===== config.mk =====
export PLATFORM = ihp-sg13g2
export DESIGN_NAME = taxi_ride_ctrl
export DESIGN_NICKNAME = d
export VERILOG_FILES = /design/src/rtl/taxi_ride_ctrl.sv
export SDC_FILE = /design/constraint.sdc
export NUM_CORES = 1
export LEC_CHECK = 0
export ABC_AREA = 1
export BUFFER_PORTS_ARGS = -buffer_cell sg13g2_buf_4
export CORE_UTILIZATION = 60
export CTS_CLUSTER_DIAMETER = 100
export CTS_CLUSTER_SIZE = 8
export DETAILED_ROUTE_END_ITERATION = 16
export GPL_ROUTABILITY_DRIVEN = 0
export PLACE_DENSITY = 0.81
export SETUP_SLACK_MARGIN = 0.15
export SYNTH_ARGS = -nofsm -noshare
export SYNTH_HDL_FRONTEND = slang
export SYNTH_SLANG_ARGS = --single-unit
export TNS_END_PERCENT = 50

===== constraint.sdc =====
create_clock -name clk_M -period 2.29 [get_ports clk_M]
set_input_delay 0.1145 -clock clk_M [delete_from_list [all_inputs] [get_ports clk_M]]
set_output_delay 0.1145 -clock clk_M [all_outputs]
set_load 0.01 [all_outputs]

===== src/rtl/taxi_ride_ctrl.sv =====
// Ride sequencer for the taxi meter: ride state machine, stepper drive and fare strobes.
// Latency: every output is registered; a state change shows 1 cycle after the inputs are sampled.
// Backpressure: none; strobes are single-cycle pulses and the downstream counters must take them as they come.
//
// Ports:
//   clk_M      system clock
//   reset      async active-high, clears all state
//   start      1 = ride active, 0 forces IDLE
//   pause      freeze the ride
//   waitL      waiting at a light, accrue wait time
//   speedup    step rate multiplier 2^speedup
//   Dir        0 = forward phase order, 1 = reverse
//   StepDrive  stepper coil drive
//   state      0 IDLE, 1 RUN, 2 PAUSE, 3 WAIT
//   meter_en   high whenever the ride is not IDLE
//   new_ride   1-cycle pulse on IDLE->RUN
//   dist_tick  1-cycle pulse per distance unit
//   wait_tick  1-cycle pulse per wait unit
//
// Build option: define TAXI_CTRL_HALFSTEP_EN for the 8-phase half-step sequence.
// In that build a distance unit is twice as many (half-)steps, so the distance per tick is unchanged.

module taxi_ride_ctrl #(
  parameter int STEP_DIV_BASE  = 50000,
  parameter int STEPS_PER_UNIT = 200,
  parameter int WAIT_UNIT_CYC  = 25000000
) (
  input  logic       clk_M,
  input  logic       reset,
  input  logic       start,
  input  logic       pause,
  input  logic       waitL,
  input  logic [1:0] speedup,
  input  logic       Dir,
  output logic [3:0] StepDrive,
  output logic [1:0] state,
  output logic       meter_en,
  output logic       new_ride,
  output logic       dist_tick,
  output logic       wait_tick
);

`ifdef TAXI_CTRL_HALFSTEP_EN
  localparam int PH_W       = 3;
  localparam int UNIT_STEPS = 2 * STEPS_PER_UNIT;
`else
  localparam int PH_W       = 2;
  localparam int UNIT_STEPS = STEPS_PER_UNIT;
`endif
  localparam int PRE_W = $clog2(STEP_DIV_BASE + 1);
  localparam int STP_W = $clog2(UNIT_STEPS + 1);
  localparam int WT_W  = $clog2(WAIT_UNIT_CYC + 1);

  typedef enum logic [1:0] {
    S_IDLE  = 2'd0,
    S_RUN   = 2'd1,
    S_PAUSE = 2'd2,
    S_WAIT  = 2'd3
  } state_t;

  state_t            cur_st, nxt_st;
  logic [PRE_W-1:0]  pre_q, pre_nxt;
  logic [STP_W-1:0]  stp_q, stp_nxt;
  logic [WT_W-1:0]   wt_q, wt_nxt;
  logic [PH_W-1:0]   ph_q, ph_nxt;
  logic              dist_nxt, wait_nxt;
  logic [PRE_W-1:0]  limit_m1;

  // Phase index to coil pattern.
  function automatic logic [3:0] phase_drive(input logic [PH_W-1:0] idx);
    logic [3:0] d;
`ifdef TAXI_CTRL_HALFSTEP_EN
    case (idx)
      3'd0:    d = 4'b0001;
      3'd1:    d = 4'b0011;
      3'd2:    d = 4'b0010;
      3'd3:    d = 4'b0110;
      3'd4:    d = 4'b0100;
      3'd5:    d = 4'b1100;
      3'd6:    d = 4'b1000;
      default: d = 4'b1001;
    endcase
`else
    case (idx)
      2'd0:    d = 4'b0001;
      2'd1:    d = 4'b0010;
      2'd2:    d = 4'b0100;
      default: d = 4'b1000;
    endcase
`endif
    return d;
  endfunction

  // Last prescaler value of a step period at the current speed.
  assign limit_m1 = PRE_W'((STEP_DIV_BASE >> speedup) - 1);

  // Next-state logic; start low overrides everything.
  always_comb begin
    nxt_st = cur_st;
    if (!start) begin
      nxt_st = S_IDLE;
    end else begin
      case (cur_st)
        S_IDLE:  nxt_st = S_RUN;
        S_RUN: begin
          if (pause)      nxt_st = S_PAUSE;
          else if (waitL) nxt_st = S_WAIT;
        end
        S_PAUSE: begin
          if (!pause)     nxt_st = waitL ? S_WAIT : S_RUN;
        end
        S_WAIT: begin
          if (pause)      nxt_st = S_PAUSE;
          else if (!waitL) nxt_st = S_RUN;
        end
        default: nxt_st = S_IDLE;
      endcase
    end
  end

  // Counters advance according to the state currently held. Dropping start
  // clears them on the same edge so the IDLE cycle already shows a clean ride
  // and no strobe leaks out of an aborted ride. Phase index survives IDLE so
  // the motor resumes from the coil it stopped on.
  always_comb begin
    pre_nxt  = pre_q;
    stp_nxt  = stp_q;
    wt_nxt   = wt_q;
    ph_nxt   = ph_q;
    dist_nxt = 1'b0;
    wait_nxt = 1'b0;
    if (!start || cur_st == S_IDLE) begin
      pre_nxt = '0;
      stp_nxt = '0;
      wt_nxt  = '0;
    end else if (cur_st == S_RUN) begin
      // >= rather than == so a speed increase mid-count steps at once.
      if (pre_q >= limit_m1) begin
        pre_nxt = '0;
        ph_nxt  = Dir ? ph_q - PH_W'(1) : ph_q + PH_W'(1);
        if (stp_q >= STP_W'(UNIT_STEPS - 1)) begin
          stp_nxt  = '0;
          dist_nxt = 1'b1;
        end else begin
          stp_nxt = stp_q + STP_W'(1);
        end
      end else begin
        pre_nxt = pre_q + PRE_W'(1);
      end
    end else if (cur_st == S_WAIT) begin
      if (wt_q >= WT_W'(WAIT_UNIT_CYC - 1)) begin
        wt_nxt   = '0;
        wait_nxt = 1'b1;
      end else begin
        wt_nxt = wt_q + WT_W'(1);
      end
    end
  end

  always_ff @(posedge clk_M or posedge reset) begin
    if (reset) begin
      cur_st    <= S_IDLE;
      pre_q     <= '0;
      stp_q     <= '0;
      wt_q      <= '0;
      ph_q      <= '0;
      StepDrive <= 4'b0000;
      meter_en  <= 1'b0;
      new_ride  <= 1'b0;
      dist_tick <= 1'b0;
      wait_tick <= 1'b0;
    end else begin
      cur_st    <= nxt_st;
      pre_q     <= pre_nxt;
      stp_q     <= stp_nxt;
      wt_q      <= wt_nxt;
      ph_q      <= ph_nxt;
      // Outputs are built from next values so they line up with the state output.
      StepDrive <= (nxt_st == S_RUN) ? phase_drive(ph_nxt) : 4'b0000;
      meter_en  <= (nxt_st != S_IDLE);
      new_ride  <= (cur_st == S_IDLE) && (nxt_st == S_RUN);
      dist_tick <= dist_nxt;
      wait_tick <= wait_nxt;
    end
  end

  assign state = cur_st;

endmodule

==> flow_summary.toml, run 1 <==
[placement]
io_buffers = 17
dpl.hpwl_um = 6920

[final_layout]
layout-drive-gt1-share_pct = 10.6
layout_commonest_cell = "nand2_1"
layout_common_cells = "nand2_1 (81), inv_1 (66), dfrbpq_1 (61)"
num-nets-final = 477
area_growth_pct = 13.6
diodes = 0
n_fill_cell = 432

[grt]
grt_start_max_net_pins = 17
grt_pass1_wl_um = 15300
grt_overflow = 0
track_usage_pct = 7.46
grt_pass1_vias = 2794
antenna_found_initial = 0

[worst_setup_path]
setup.worst_path.end_class = "register"
arrival_ps = 2100
critPathRequiredTime_ps = 2500
start_kind = "register"
crit_path_max_fanout = 5
crit_type = "register to register"

[power_and_ir_drop]
power_density_nw_per_um2 = 364
peakVddDrop_v = 0.00488
cellLeakagePower_nw = 201
power_mw = 2.43

[cts]
cts_root_buffer = "buf_4"
numCtsBuffers = 17
cts_tree = "built"
cts.sinks = 61
cts-resized-gates = 0
clock_path_buffers = 2
ctsHoldBuffers = 3
h-tree-depth = 4
clk_latency_ps = 330
path_clk_slew_ps = 30
post-cts-setup-buffers = 0

[synth]
yosysSeqAreaShare_pct = 50.9
post-synth-top-area-fraction_pct = 50.9
syn-cell-area_sq_um = 5880
yosysWarnings = 1
syn_area_per_cell_sq_um = 14.1
synth_seq_cells = 61
yosys.area.top_type = "dfrbpq_1"
synthFlopType = "dfrbpq_1"
syn_inst = 418
ys_top_cells_by_area = "dfrbpq_1 (51%), nand2_1 (10%), nor2_1 (6.5%)"
synth_nets = 426
ys_types = 26

[floorplanning]
coreArea_sq_um = 9300
ios = 18
die_x_um = 134
taps = 0
num_rows = 25
start_util_pct = 63.2
die_height_um = 134
die_area_sq_um = 17900

[outcome]
violations = "fanout limit"
status = "finished with violations"

[drt]
drtPass1Iterations = 4
drt-total-wl_um = 9000
dr_wl_metal3_um = 4000
final_antenna_net_count = 0
viasPerCell = 5.87
drc = 0
num_vias = 2758
drt-initial-drc-count = 187
wl_per_cell_um = 19.1
metal4_length_um = 141
drt-metal2-wl_um = 4860

[timing]
drv_fanout = 1
hold_violations = 0
fin_crit_sh_pct = 82.5
slew_violations = 0
relSlewSlack_pct = 87.6
setup_viol_count_final = 0
max_slew.worst_pin.slew_ps = 311
tns_ps = 0
fmax_mhz = 530
finalCriticalPeriod_ps = 1890
holdWs_ps = 53.6
skew_ps = 4.34
rsz0062_at_grt = "false"

[worst_hold_path]
hp-class = "input port to asynchronous set/reset pin"

[flow_run]
cap_violations = 0
[logic make-up (layout without fill, tap and decap cells)]
kind of cell	count (synthesis)	count (layout)	synth area share (%)
and+or+nand+nor	214	214	30.0
xor gates and xnor gates	9	9	2.22
DFF	61	61	50.9
buffers and inverters	70	122	6.70
AOI/OAI and AO/OA	64	64	10.2
[final cells by class]
| class | count | area, sq um | share of cell area, % |
|---|---|---|---|
| flip-flops and latches | 61 | 2990 | 44.8 |
| multi-input cells | 287 | 2490 | 37.4 |
| repair buffers | 37 | 425 | 6.36 |
| clock buffers | 17 | 392 | 5.87 |
| inverters | 65 | 357 | 5.36 |
| clock inverters | 3 | 16.3 | 0.245 |
[synthesized netlist by cell type, types with 4 or more instances]
cell type   n
dfrbpq_1   61
nand4_1     5
nor2b_1     9
nand2_1    81
buf_1       5
nor2_1     53
inv_1      63
a21oi_1    23
nand3_1    21
xnor2_1     8
nand2_2     4
nor3_1     25
nand3b_1    4
o21ai_1    34
a22oi_1     5
[per-stage QoR]
step,cells,utilization [%],worst slack (ps),cell area (sq um)
6_report,470,71.7,402,6670
5_1_grt,470,71.7,209,6670
4_1_cts,470,71.7,421,6670
3_5_place_dp,447,66.8,414,6210
3_3_place_gp,447,66.8,534,6210
2_1_floorplan,418,-,682,5880
[per-layer routing]
metal | vias to the layer above | track usage (%) | share of wire, %
Metal3 | 32 | 12.2 | 44
Metal4 | 0 | 0 | 1.6
Metal1 | 1494 | - | -
Metal5 | - | 0 | 0
Metal2 | 1232 | 18.3 | 54
[worst max-delay path, cell delays in order (launching register included)]
cell and delay (ps):
dfrbpq_1 220, nand2_2 80, nor3_2 110, nand4_1 220, nor3_2 170, nand4_1 320
nor3_2 210, nand2_2 110, nor2b_2 110, nand3_1 90, nand2_1 40, nor2b_1 90
[path summary, 6_finish.rpt]
check / from / endpoint / slack (ps) / depth (start not counted)
max reg2reg: wt_q[0] / wt_q[23] / 400 / 11
min: reset / pre_q[6] / 50 / 2
min reg2reg: stp_q[2] / stp_q[2] / 300 / 2
max in group asynchronous: reset / stp_q[0] / 1550 / 5
min in group clk_M: Dir / ph_q[1] / 100 / 4
max: wt_q[0] / wt_q[23] / 400 / 11
[flip-flops by register name, indices dropped and copies added, names as in the netlist]
name	flops
StepDrive	4
dist_tick	1
meter_en	1
new_ride	1
ph_q	2
pre_q	16
state	2
stp_q	8
wait_tick	1
wt_q	25
[power by group]
part | switching (mW) | total (mW) | internal (mW)
sequential | 0.0156 | 1.49 | 1.47
combinational | 0.0734 | 0.118 | 0.0448
clock | 0.290 | 0.819 | 0.529
total | 0.379 | 2.43 | 2.05
Note: power is estimated with default switching activity, not from simulation.
==> inputs of run 2 (changes only) <==
==> constraint.sdc (replaced) <==
create_clock -name clk_M -period 1.8 [get_ports clk_M]
set_input_delay 0.09 -clock clk_M [delete_from_list [all_inputs] [get_ports clk_M]]
set_output_delay 0.09 -clock clk_M [all_outputs]
set_load 0.01 [all_outputs]
==> run 2 against run 1 <==
Net effect:
- the run still ends with fanout limit unresolved
- sequential share of layout area is 1.5 points lower
- power increased by 28%
- global-route usage up 0.097 points
- utilization is 2.6 points higher
- first-iteration DRC count is 0.53% higher
- combinational power is 41% higher
- design area up 3.6%
- clock skew barely moved
- critical endpoint is now wt_q[13]
==> flow_summary.toml, run 2 (synthesis results as in run 1) <==
[timing]
relSlewSlack_pct = 89.8
setup_viol_count_final = 0
skew_ps = 4.72
max_slew.worst_pin.slew_ps = 257
fin_crit_sh_pct = 94.6
setup_slack_ps = 97.0
slew_violations = 0
finalCriticalPeriod_ps = 1700
holdWs_ps = 40.4
hold_violations = 0
fmax_mhz = 587
drv_fanout = 1
rsz0062_at_grt = "true"

[cts]
cts.sinks = 61
clk_latency_ps = 330
numCtsBuffers = 17
path_clk_slew_ps = 30
cts_root_buffer = "buf_4"
clock_path_buffers = 2
h-tree-depth = 4
cts_tree = "built"

[drt]
num_vias = 2891
drt-initial-drc-count = 188
wl_per_cell_um = 19.1
final_antenna_net_count = 0
drt-total-wl_um = 9490
viasPerCell = 5.82
drtPass1Iterations = 4
drc = 0

[worst_setup_path]
critPathRequiredTime_ps = 2000
crit_type = "register to register"
crit_path_max_fanout = 4
startpoint = "wt_q[0]"
start_kind = "register"
r2r_start = "wt_q[0]"
setup.worst_path.end_class = "register"
arrival_ps = 1900

[placement]
io_buffers = 17
dpl.hpwl_um = 6830
post-place-ws_ps = 121
place_area_sq_um = 6240

[final_layout]
layout-drive-gt1-share_pct = 12.5
regMostFlops = "wt_q"
area_growth_pct = 17.6
fin_util_pct = 74.3
layout_common_cells = "nand2_1 (78), inv_1 (65), dfrbpq_1 (58)"
num-nets-final = 504
n_fill_cell = 396
reg_top3 = "wt_q (25), pre_q (16), stp_q (8)"
layout_commonest_cell = "nand2_1"
largest_reg_flops = 25
stdcell_area_sq_um = 6910
diodes = 0

[power_and_ir_drop]
peakVddDrop_v = 0.00283
power_density_nw_per_um2 = 449
cellLeakagePower_nw = 195

[worst_hold_path]
hold_start = "pause"
hp-class = "input port to register"

[grt]
grt_pass1_wl_um = 15300
grt_pass1_vias = 2813
track_usage_pct = 7.55
grt_start_max_net_pins = 17
grt_overflow = 0
antenna_found_initial = 0

[floorplanning]
die_height_um = 134
num_rows = 25
start_util_pct = 63.2
ios = 18
taps = 0
die_area_sq_um = 17900
coreArea_sq_um = 9300
die_x_um = 134

[outcome]
status = "finished with violations"
violations = "fanout limit"

[flow_run]
cap_violations = 0
-- run 2: changes by cell type in the layout (fill, tap and decap cells not counted) --
cell      before  now
buf_1         14   39
dfrbpq_1      61   58
dfrbpq_2       0    3
nand2_1       81   78
nand2_2        4    7
nor2_1        53   51
nor2_2         2    4
buf_2          3    4
buf_4         18   19
inv_1         66   65
inv_2          2    3
nor3_1        25   24
nor3_2         3    4
-- run 2: area by class of cell --
type | count | area, sq um | area share, %
Sequential cell | 61 | 2990 | 43.3
Multi-Input combinational cell | 287 | 2520 | 36.4
Timing Repair Buffer | 64 | 630 | 9.11
Clock buffer | 17 | 392 | 5.67
Inverter | 65 | 359 | 5.20
Clock inverter | 3 | 16.3 | 0.236
-- run 2: per-stage QoR --
| step | instances | power, mW | setup TNS, ps |
|---|---|---|---|
| floorplan | 418 | 2.00 | 0 |
| global placement | 451 | 2.05 | 0 |
| detailed placement | 451 | 2.06 | 0 |
| CTS | 478 | 3.11 | 0 |
| global route | 497 | 3.21 | -104 |
| finish | 497 | 3.10 | 0 |
-- run 2: worst max-delay path, cell delays in order, from the launching register on --
cell,delay (ps)
dfrbpq_2,200
nand2_2,70
nor3_2,110
nand4_1,160
nor3_2,140
nand4_1,170
buf_2,150
buf_1,80
buf_1,80
buf_1,70
buf_1,70
buf_1,60
buf_1,60
nand2_1,40
nand3b_1,90
o21ai_1,40
-- run 2: worst paths after layout --
check                      slack [ps]       end  depth (start not counted)
max reg2reg                       100  wt_q[13]                         15
min                                40  state[0]                          4
max                               100  wt_q[13]                         15
max in group asynchronous        1270  wt_q[23]                          4
min reg2reg                       290  stp_q[2]                          2
min in group asynchronous         180  pre_q[4]                          3
-- run 2: routing by layer --
layer	up-vias	GRT usage (%)	routed length (um)
Metal5	-	0	0
Metal4	0	0.184	342
Metal3	75	12.4	4320
Metal2	1272	18.3	4840
Metal1	1544	-	-
-- run 2: what timing repair did --
| action | in CTS | in global routing |
|---|---|---|
| hold endpoints to repair | 4 | 0 |
| gates cloned | 0 | 0 |
| setup endpoints to repair | 2 | 47 |
| setup buffers | 4 | 19 |
| pin swaps | 1 | 8 |
| resized for setup | 0 | 13 |
| hold buffers | 3 | 0 |
-- run 2: where the power goes --
| group | total (mW) | internal [mW] | switching [mW] |
|---|---|---|---|
| Clock | 1.04 | 0.673 | 0.368 |
| Sequential | 1.90 | 1.88 | 0.0179 |
| Combinational | 0.166 | 0.0652 | 0.101 |
